$ cat config.mk
export PLATFORM = asap7
export DESIGN_NAME = sprite_blit_flat
export DESIGN_NICKNAME = d
export VERILOG_FILES = /design/src/rtl/sprite_blit_if.sv /design/src/rtl/sprite_blit.sv /design/src/flat_wrapper.sv
export SDC_FILE = /design/constraint.sdc
export NUM_CORES = 1
export LEC_CHECK = 0
export BUFFER_PORTS_ARGS = -buffer_cell BUFx3_ASAP7_75t_R
export CAP_MARGIN = 20
export CORE_MARGIN = 2.5
export CORE_UTILIZATION = 49
export CORNER = TC
export CTS_BUF_LIST = BUFx16f_ASAP7_75t_R
export CTS_CLUSTER_SIZE = 28
export DETAILED_ROUTE_END_ITERATION = 8
export PLACE_DENSITY = 0.73
export REMOVE_ABC_BUFFERS = 1
export SYNTH_ARGS = -nofsm -noshare
export SYNTH_HDL_FRONTEND = slang
export SYNTH_SLANG_ARGS = --single-unit
$ cat constraint.sdc
# times in ps, capacitances in fF
create_clock -name clock -period 580 [get_ports clock]
set_input_delay 29 -clock clock [delete_from_list [all_inputs] [get_ports clock]]
set_output_delay 29 -clock clock [all_outputs]
set_load 5 [all_outputs]
$ cat src/rtl/sprite_blit_if.sv
// Sprite blitter bus: renderer request, sprite ROM port
// and framebuffer write stream.
interface sprite_blit_if;
  logic       start;
  logic [7:0] x0;
  logic [6:0] y0;
  logic       busy;
  logic       done;
  logic [8:0] rom_addr;
  logic [7:0] rom_q;
  logic       fb_we;
  logic [14:0] fb_addr;
  logic [7:0] fb_data;

  modport master (
    output start, x0, y0, rom_q,
    input  busy, done, rom_addr,
    input  fb_we, fb_addr, fb_data
  );

  modport slave (
    input  start, x0, y0, rom_q,
    output busy, done, rom_addr,
    output fb_we, fb_addr, fb_data
  );
endinterface

$ cat src/rtl/sprite_blit.sv
// Raster-order sprite ROM reader that streams opaque,
// clipped pixels into the framebuffer write port.
module sprite_blit #(
  parameter int         SPR_W     = 20,
  parameter int         SPR_H     = 20,
  parameter int         FB_W      = 160,
  parameter int         FB_H      = 120,
  parameter logic [7:0] TRANSP    = 8'hFF,
  parameter int         TRANSP_EN = 1
) (
  input logic          clock,
  input logic          reset,
  sprite_blit_if.slave bus
);

  localparam int SXW = $clog2(SPR_W);
  localparam int SYW = $clog2(SPR_H);

  localparam logic [1:0] S_IDLE  = 2'd0;
  localparam logic [1:0] S_RUN   = 2'd1;
  localparam logic [1:0] S_FLUSH = 2'd2;
  localparam logic [1:0] S_DONE  = 2'd3;

  logic [1:0]     r_state;
  logic [SXW-1:0] r_sx;
  logic [SYW-1:0] r_sy;
  logic [7:0]     r_x0;
  logic [6:0]     r_y0;
  logic [8:0]     r_rom_addr;
  logic           r_valid_d;
  logic           r_clip_d;
  logic [14:0]    r_fb_addr;

  logic [8:0]  w_px;
  logic [7:0]  w_py;
  logic [16:0] w_lin;
  logic        w_last;
  logic        w_eol;
  logic        w_key;

  // px/py belong to the address currently on rom_addr
  assign w_px  = 9'(r_x0) + 9'(r_sx);
  assign w_py  = 8'(r_y0) + 8'(r_sy);
  assign w_lin = 17'(w_py) * 17'(FB_W) + 17'(w_px);

  assign w_eol  = (r_sx == SXW'(SPR_W - 1));
  assign w_last = w_eol && (r_sy == SYW'(SPR_H - 1));

  assign w_key = (TRANSP_EN != 0) && (bus.rom_q == TRANSP);

  assign bus.rom_addr = r_rom_addr;
  assign bus.fb_addr  = r_fb_addr;
  assign bus.fb_data  = bus.rom_q;
  assign bus.fb_we    = r_valid_d & ~r_clip_d & ~w_key;
  assign bus.busy     = (r_state == S_RUN) || (r_state == S_FLUSH);
  assign bus.done     = (r_state == S_DONE);

  always_ff @(posedge clock) begin
    if (reset) begin
      r_state    <= S_IDLE;
      r_sx       <= '0;
      r_sy       <= '0;
      r_x0       <= '0;
      r_y0       <= '0;
      r_rom_addr <= '0;
      r_valid_d  <= 1'b0;
      r_clip_d   <= 1'b0;
      r_fb_addr  <= '0;
    end else begin
      unique case (r_state)
        S_IDLE: begin
          r_valid_d <= 1'b0;
          if (bus.start) begin
            r_x0       <= bus.x0;
            r_y0       <= bus.y0;
            r_sx       <= '0;
            r_sy       <= '0;
            r_rom_addr <= '0;
            r_state    <= S_RUN;
          end
        end
        S_RUN: begin
          r_valid_d <= 1'b1;
          r_clip_d  <= (w_px >= 9'(FB_W)) ||
                       (w_py >= 8'(FB_H));
          r_fb_addr <= w_lin[14:0];
          if (w_last) begin
            r_state <= S_FLUSH;
          end else begin
            r_rom_addr <= r_rom_addr + 9'd1;
            if (w_eol) begin
              r_sx <= '0;
              r_sy <= r_sy + SYW'(1);
            end else begin
              r_sx <= r_sx + SXW'(1);
            end
          end
        end
        S_FLUSH: begin
          r_valid_d <= 1'b0;
          r_state   <= S_DONE;
        end
        S_DONE: begin
          r_valid_d <= 1'b0;
          r_state   <= S_IDLE;
        end
      endcase
    end
  end

endmodule

$ cat src/flat_wrapper.sv
// flat-port wrapper written by rule: the top's interface ports become plain ports
module sprite_blit_flat 
#(
  parameter int         SPR_W     = 20,
  parameter int         SPR_H     = 20,
  parameter int         FB_W      = 160,
  parameter int         FB_H      = 120,
  parameter logic [7:0] TRANSP    = 8'hFF,
  parameter int         TRANSP_EN = 1
)
  (clock, reset, bus_start, bus_x0, bus_y0, bus_rom_q, bus_busy, bus_done, bus_rom_addr, bus_fb_we, bus_fb_addr, bus_fb_data);
  sprite_blit_if bus_i ();
  input logic clock;
  input logic reset;
  input wire logic [$bits(bus_i.start)-1:0] bus_start;
  input wire logic [$bits(bus_i.x0)-1:0] bus_x0;
  input wire logic [$bits(bus_i.y0)-1:0] bus_y0;
  input wire logic [$bits(bus_i.rom_q)-1:0] bus_rom_q;
  output wire logic [$bits(bus_i.busy)-1:0] bus_busy;
  output wire logic [$bits(bus_i.done)-1:0] bus_done;
  output wire logic [$bits(bus_i.rom_addr)-1:0] bus_rom_addr;
  output wire logic [$bits(bus_i.fb_we)-1:0] bus_fb_we;
  output wire logic [$bits(bus_i.fb_addr)-1:0] bus_fb_addr;
  output wire logic [$bits(bus_i.fb_data)-1:0] bus_fb_data;
  assign bus_i.start = bus_start;
  assign bus_i.x0 = bus_x0;
  assign bus_i.y0 = bus_y0;
  assign bus_i.rom_q = bus_rom_q;
  assign bus_busy = bus_i.busy;
  assign bus_done = bus_i.done;
  assign bus_rom_addr = bus_i.rom_addr;
  assign bus_fb_we = bus_i.fb_we;
  assign bus_fb_addr = bus_i.fb_addr;
  assign bus_fb_data = bus_i.fb_data;
  sprite_blit #(.SPR_W(SPR_W), .SPR_H(SPR_H), .FB_W(FB_W), .FB_H(FB_H), .TRANSP(TRANSP), .TRANSP_EN(TRANSP_EN)) u_core (.clock(clock), .reset(reset), .bus(bus_i));
endmodule
; ---- Word level (Yosys, flattened, before mapping)
; Index checks and enable logic that the tools add are counted.
[word_totals]
ff_bits = 53
latch_bits = 0
ramBits = 0
rom_bits = 0
inputBits = 26
output_inout_bits = 35
wordCells = 56
n_memories = 0
[op_classes]
n_addsub = 6
mul = 1
n_div = 0
n_lt_le_gt_ge = 2
eq_ne = 10
shifts = 0
mux = 14
n_bitwise = 4
n_reduce_logical = 10
[ops]
columns = operator, count
row1 = 2-to-1 mux 5 bit, 5
row2 = one-hot mux 5 bit (2 select lines), 2
row3 = 2-to-1 mux 9 bit, 2
row4 = one-hot mux 9 bit (2 select lines), 1
row5 = adder 15 x 9 -> 15 bit, 1
row6 = adder 5 x 1 -> 5 bit (second input constant), 2
row7 = == test 5 bit (second input constant), 2
row8 = multiplier 8 x 3 -> 10 bit (second input constant), 1
row9 = adder 8 x 5 -> 9 bit, 1
row10 = adder 9 x 1 -> 9 bit (second input constant), 1
row11 = greater-or-equal comparator 9 x 8 -> 1 bit (second input constant), 1
row12 = adder 7 x 5 -> 8 bit, 1
row13 = == test 8 bit (second input constant), 1
row14 = greater-or-equal comparator 8 x 7 -> 1 bit (second input constant), 1
row15 = one-hot mux 2 bit (4 select lines), 1
row16 = == test 2 bit (second input constant), 2
row17 = 2-to-1 mux 2 bit, 2
row18 = != test 2 x 1 -> 1 bit (second input constant), 2
row19 = != test 2 bit (second input constant), 2
row20 = AND reduction 2 bit, 2
row21 = AND reduction 4 bit, 1
row22 = AND reduction 3 bit, 1
row23 = OR reduction 3 bit, 1
row24 = bitwise AND 1 bit, 2
row25 = 7 further kinds, 9

; ---- Logic depth before layout (Yosys ltp)
; Gate-level depths: netlist of the first run.
[depth]
word_depth = 4
ltp_mapped = 18
mapped_depth_nobuf = 17

; ---- Least setup slack after synthesis of the first run
; No wires, ideal clock.
[synth_path]
path_kind = register to register
start = register u_core.r_sy[0]
end = register u_core.r_fb_addr[13] (netlist: u_core.bus.fb_addr[13])
setup_time_ps = 20.0
arrival_time_ps = 587.9
required_ps = 560.0
slack_ps = -27.9
path_stages_with_launch = 19
n_path_buf = 1
period_less_slack_ps = 607.9
path_cell_list = DFFHQNx1 > BUFx2 > OR2x2 > FAx1 > INVx1 > MAJx2 > AO21x1 > NAND2x1 > XNOR2x2 > FAx1 > INVx1 > FAx1 > FAx1 > INVx1 > OR2x2 > OR3x1 > OAI21x1 > AND3x1 > OA31x2
[synth_between]
elab_chain_len = 3
[synth_lines]
columns = item, line_no
row1 = start: declaration, sprite_blit.sv:26  ; logic [SYW-1:0] r_sy;
row2 = start signal: assignment, sprite_blit.sv:93  ; r_sy <= r_sy + SYW'(1);
row3 = adder 7 x 5 -> 8 bit, sprite_blit.sv:43  ; assign w_py = 8'(r_y0) + 8'(r_sy);
row4 = multiplier 8 x 3 -> 10 bit, sprite_blit.sv:44  ; assign w_lin = 17'(w_py) * 17'(FB_W) + 17'(w_px);
row5 = adder 15 x 9 -> 15 bit, sprite_blit.sv:44
row6 = end signal: assignment, sprite_blit.sv:86  ; r_fb_addr <= w_lin[14:0];
row7 = end: declaration, sprite_blit.sv:32  ; logic [14:0] r_fb_addr;
; No other way between the ends.
; A chain may end at the register's enable or synchronous reset.

; ---- Worst setup path after layout of the first run
[layout_path]
start = register u_core.r_y0[0]
end = register u_core.r_fb_addr[13] (netlist: u_core.bus.fb_addr[13])
[layout_between]
elab_chain_len = 3
[layout_lines]
columns = item, line_no
row1 = start: declaration, sprite_blit.sv:28  ; logic [6:0] r_y0;
row2 = start signal: assignment, sprite_blit.sv:75  ; r_y0 <= bus.y0;
row3 = adder 7 x 5 -> 8 bit, sprite_blit.sv:43
row4 = multiplier 8 x 3 -> 10 bit, sprite_blit.sv:44
row5 = adder 15 x 9 -> 15 bit, sprite_blit.sv:44
; No other way between the ends.

==> results.json, run 1 <==
{
  "avgSynthCellArea_um2": 0.1265,
  "die-area_um2": 230.6,
  "slew_viol_final": 0,
  "min_period_ps": 558.9,
  "maxCapViolCount": 0,
  "cts_buffer_depth": 2,
  "drt-initial-drc-count": 89,
  "path_class": "reg2reg",
  "root_buffer": "BUFx16f",
  "timing_hold_violations_final": 0,
  "max_slew_margin_pct": 31.68,
  "grt_start_max_net_pins": 36,
  "critPathArrivalTime_ps": 588,
  "area_delta_synth_final_pct": 16.77,
  "hold_ws_ps": 16.07,
  "die_h_um": 15.19,
  "clk_pin_slew_ps": 12,
  "cts.sinks": 53,
  "critPathRequiredTime_ps": 609,
  "critPathCaptureType": "flip-flop",
  "place_hpwl_um": 798,
  "fin_nets": 493,
  "post_synth_main_area_contributors": "DFFHQNx1, OA211x2, NAND2x1",
  "drc": 0,
  "gp_congestion": 0.5440,
  "cts-buffers-inserted": 5,
  "status": "finished clean",
  "wl_per_cell_um": 1.893,
  "worstMarginPinSlew_ps": 218.6,
  "wl_m4_um": 103,
  "setup_viol": 0,
  "routed-wl-m3_um": 475,
  "die-width_um": 15.19,
  "io_pins": 61,
  "cts_tree": "built",
  "grt-ovfl-total": 0,
  "vias": 3545,
  "fin_util_pct": 60.50,
  "postCtsHoldBufs": 0,
  "drive_above_1_share_pct": 42.83,
  "crit_path_top_delay_cell": "FAx1",
  "htreeDepth": 2,
  "synth_top_area_share_pct": 30.39,
  "vias_per_cell": 6.664,
  "insertion_delay_ps": 43,
  "fin_worst_skew_ps": 3.087,
  "cp_cell_sequence": "OR2x2 -> FAx1 -> INVx1 -> MAJx2 -> AO21x1 -> NAND2x1 -> XNOR2x2 -> FAx1 -> INVx1 -> FAx1 -> BUFx3 -> MAJx2 -> AO221x1 -> FAx1 -> INVx1 -> AND3x1 -> OA31x2",
  "synth_top_cell_by_area": "DFFHQNx1",
  "gr-usage-all-layers_pct": 5.369,
  "worst_setup_path_start_kind": "flip-flop",
  "crit_top_cell": "FAx1",
  "core_region_area_um2": 98.15,
  "crit_fanout": 4,
  "setup_tns_ps": 0,
  "nFillCells": 519,
  "power_per_cell_area_nw_per_um2": 6070,
  "slowest_delay_ps": 55,
  "io_buffers": 60,
  "grt_pass1_wl_um": 1640,
  "ir_drop_v": 0.002201,
  "wl_m2_um": 388,
  "n_antenna_cell": 0,
  "synth-seq-cells": 53,
  "fmax_mhz": 1789,
  "ant_nets": 0,
  "wl_um": 1007,
  "grt_pass1_vias": 3370,
  "period_share_pct": 96.37,
  "firstDrtPassIters": 3,
  "hold_path.class": "in2reg",
  "yosysWarnings": 1,
  "num_rows": 36,
  "netlist_instances": 402,
  "synth_cell_type_count": 43,
  "synth_area_um2": 50.86,
  "leakage_nw": 55.93,
  "initial_core_util_pct": 51.81,
  "rsz0062_at_grt": "false",
  "ys_seq_area_share_pct": 30.39
}
kinds of logic after synthesis:
family	after synthesis	share of synthesized area (%)
compound gates	109	24.60
xor+xnor	34	10.92
fa+ha+maj	17	5.562
buf+inv	80	8.888
flops	53	30.39
simple gates	109	19.64
worst max-delay path, delay by kind of cell (launching register included):
family	cells	cell delay, ps
AO/OA/AOI/OAI	3	87
AND/OR/NAND/NOR	3	78
flip-flops	1	52
adder cells (fa/ha/maj)	6	195
buffers and inverters	4	94
XOR/XNOR	1	39
cell usage in the layout, fill, tap and decap left out, drive strengths merged, types with 6 or more instances in the layout:
cell    instances
BUF            83
INV            55
DFFHQN         53
NAND2          33
AO21           28
OA211          27
XNOR2          22
OR3            17
OA21           14
AND2           13
AOI21          12
XOR2           12
AND3           11
OAI21          10
OR2            10
NOR2            9
MAJ             9
FA              8
OR4             6
flip-flops by register name, summed over array words and instances, names as in the netlist:
| name | flops |
|---|---|
| u_core.r_sx | 5 |
| u_core.bus.rom_addr | 9 |
| u_core.r_y0 | 7 |
| u_core.r_x0 | 8 |
| u_core.r_valid_d | 1 |
| u_core.r_state | 2 |
| u_core.r_sy | 5 |
| u_core.bus.fb_addr | 15 |
| u_core.r_clip_d | 1 |
final timing paths:
path	startpoint	to	slack [ps]	cells after the start
worst max-delay path	u_core.r_y0[0]	u_core.bus.fb_addr[13]	21	17
worst min-delay path	reset	u_core.bus.rom_addr[5]	16	2
worst max register to register	u_core.r_y0[0]	u_core.bus.fb_addr[13]	21	17
worst min register to register	u_core.r_clip_d	u_core.r_clip_d	63	1
through the flow:
stage | worst slack, ps | power [mW] | area [µm²] | cells
6_report | 21.07 | 0.3604 | 59.38 | 532
3_3_place_gp | 16.76 | 0.2591 | 57.46 | 523
5_1_grt | 0.01266 | 0.3720 | 59.38 | 532
4_1_cts | 13.60 | 0.3624 | 59.28 | 531
2_1_floorplan | -28.89 | 0.2304 | 48.62 | 374
3_5_place_dp | 9.944 | 0.2598 | 57.46 | 523
area by class of cell:
cell class                 count  area, µm²  share of cell area (%)
tap                           72      2.100                   3.535
sequential                    53      15.45                   26.03
clock buffer                   5      1.604                   2.701
inverter                      52      2.289                   3.855
timing repair buffer          78      6.823                   11.49
clock inverter                 3     0.2187                  0.3683
multi-input combinational    269      30.90                   52.03
where the power goes:
part / switching [mW] / total (mW) / internal [mW]
logic: 0.0632 / 0.121 / 0.0577
registers: 0.00978 / 0.135 / 0.125
clock network: 0.0426 / 0.104 / 0.0618
what timing repair did:
action | in CTS | in global routing
endpoints found under the setup margin | 0 | 2
setup buffers | 0 | 1
gates resized for setup | 0 | 1
synthesized netlist by cell type (all sizes together):
library cell,n
DFFHQN,53
INV,52
NAND2,33
AO21,28
BUF,28
OA211,27
XNOR2,22
OR3,17
OA21,14
AND2,13
AOI21,12
XOR2,12
AND3,11
OAI21,10
OR2,10
MAJ,9
NOR2,9
FA,8
OR4,6
AND4,4
AO32,4
AND5,3
OA22,3
AO211,2
AOI22,2
OA31,2
AO221,1
AO22,1
AO33,1
AOI211,1
AOI221,1
NAND3,1
NOR3,1
OR5,1
layer usage:
metal / part of all wire (%) / track usage [%] / vias to the layer above
M1: - / - / 1447
M2: 39 / 11.39 / 1922
M3: 47 / 10.47 / 147
M4: 10 / 2.704 / 29
M5: 3.9 / 1.550 / 0
M6: 0 / 0 / 0
M7: 0 / 0 / -
(Power assumes the default switching activity.)
==> inputs of run 2 (changes only) <==
- ABC_CLOCK_PERIOD_IN_PS: default -> 544
- CELL_PAD_IN_SITES_DETAIL_PLACEMENT: default -> 0
- CELL_PAD_IN_SITES_GLOBAL_PLACEMENT: default -> 1
- CORE_UTILIZATION: 49 -> 45
- PLACE_DENSITY: 0.73 -> 0.81
- clock period: 580 -> 544 ps (I/O delays scaled with it)
==> run 2 against run 1 <==
Sequential power increased by 6%. Sequential share of layout area decreased by 0.50 points. Register-to-register slack got worse by 6 ps. Clock power increased by 8%. Power increased by 8.3%. Worst hold slack got worse by 3.3 ps. Routed wire length increased by 3.7%. Flip-flop and latch count unchanged.
==> results.json, run 2 (synthesized netlist as in run 1, its figures left out) <==
{
  "fin_util_pct": 55.75,
  "io_pins": 61,
  "firstDrtPassIters": 4,
  "wl_per_cell_um": 1.905,
  "path_class": "reg2reg",
  "post_dp_cell_area_um2": 58.54,
  "fin_nets": 505,
  "cts.sinks": 53,
  "area_delta_synth_final_pct": 19.04,
  "max_slew_margin_pct": 29.35,
  "timing_hold_violations_final": 0,
  "clk_pin_slew_ps": 14,
  "final_area_um2": 60.54,
  "period_share_pct": 97.31,
  "layout_commonest_cell": "BUFx3",
  "grt_pass1_vias": 3474,
  "grt_start_max_net_pins": 36,
  "worst_setup_path_start_kind": "flip-flop",
  "drc": 0,
  "cts_buffer_depth": 2,
  "grt_pass1_wl_um": 1668,
  "layout_common_cells": "BUFx3, DFFHQNx1, INVx1",
  "routed-wl-m3_um": 494,
  "total_power_mw": 0.3905,
  "vias_per_cell": 6.560,
  "cts-buffers-inserted": 5,
  "rsz0062_at_grt": "true",
  "grt-ovfl-total": 0,
  "critPathArrivalTime_ps": 559,
  "gp_congestion": 0.5219,
  "root_buffer": "BUFx16f",
  "largest_reg_flops": 15,
  "die-width_um": 15.63,
  "hold_path.class": "in2reg",
  "critPathRequiredTime_ps": 574,
  "vias": 3595,
  "slew_viol_final": 0,
  "io_buffers": 60,
  "ir_drop_v": 0.003046,
  "maxCapViolCount": 0,
  "ant_nets": 0,
  "cts_tree": "built",
  "die_h_um": 15.63,
  "critPathCaptureType": "flip-flop",
  "gr-usage-all-layers_pct": 5.145,
  "drt-initial-drc-count": 44,
  "fin_worst_skew_ps": 3.562,
  "n_antenna_cell": 0,
  "min_period_ps": 529.4,
  "setup_viol": 0,
  "place_hpwl_um": 826.7,
  "num_rows": 38,
  "fmax_mhz": 1889,
  "status": "finished clean",
  "htreeDepth": 2,
  "initial_core_util_pct": 46.83,
  "leakage_nw": 57.85,
  "nFillCells": 571,
  "top_layer": "M5",
  "insertion_delay_ps": 43,
  "worstMarginPinSlew_ps": 226.1,
  "wl_m4_um": 107,
  "crit_fanout": 4,
  "die-area_um2": 244.3,
  "power_per_cell_area_nw_per_um2": 6451,
  "core_region_area_um2": 108.6,
  "wl_um": 1044,
  "drive_above_1_share_pct": 44.07,
  "wl_m2_um": 405
}
run 2: cell types whose count changed in the layout (fill, tap and decap cells not counted), sizes merged:
cell	delta
BUF	+12
run 2: power breakdown:
group          switching (mW)  internal, mW
sequential            0.00933         0.133
combinational          0.0699        0.0654
clock                  0.0465        0.0659
run 2: worst paths after layout:
check	end	cells past startpoint	start	slack, ps
setup reg to reg	u_core.bus.fb_addr[13]	17	u_core.r_y0[0]	15
hold reg to reg	u_core.r_clip_d	1	u_core.r_clip_d	62
setup / recovery	u_core.bus.fb_addr[13]	17	u_core.r_y0[0]	15
hold / removal	u_core.bus.rom_addr[3]	2	reset	13
run 2: worst max-delay path: stages (launching register included):
cell and delay, ps:
DFFHQNx1 52, OR2x2 29, FAx1 27, INVx1 18, MAJx2 31, AO21x1 25
NAND2x1 18, XNOR2x2 40, FAx1 22, INVx1 17, FAx1 23, BUFx3 28
MAJx2 23, AO221x1 31, FAx1 54, INVx1 24, AND3x1 28, OA31x2 27
run 2: layout make-up:
cell class	count	area (µm²)	area share, %
multi-input cells	269	30.88	51.01
repair buffers	90	7.873	13.01
inverters	52	2.289	3.781
well taps	76	2.216	3.661
flip-flops and latches	53	15.45	25.53
clock inverters	3	0.2187	0.3613
clock buffers	5	1.604	2.649
run 2: what timing repair did:
item / in CTS / in global routing
pin swaps: 2 / 9
hold buffers: 0 / 0
setup buffers: 1 / 1
setup endpoints to repair: 3 / 3
gates resized for setup: 0 / 0
run 2: routing by layer:
metal | vias to the layer above | track usage [%]
M1 | 1469 | -
M2 | 1928 | 10.77
M3 | 166 | 10.36
M4 | 32 | 2.461
M5 | 0 | 1.415
M6 | 0 | 0
M7 | - | 0
run 2: per-stage QoR:
step | instances | setup slack [ps] | hold slack (ps) | TNS, ps
global route | 548 | -10.32 | 13.77 | -21.48
finish | 548 | 14.61 | 12.80 | 0
floorplan | 374 | -64.89 | 21.91 | -165.5
detailed placement | 538 | -10.10 | 60.39 | -21.80
CTS | 547 | 8.210 | 14.10 | 0
global placement | 538 | 1.615 | 60.26 | 0
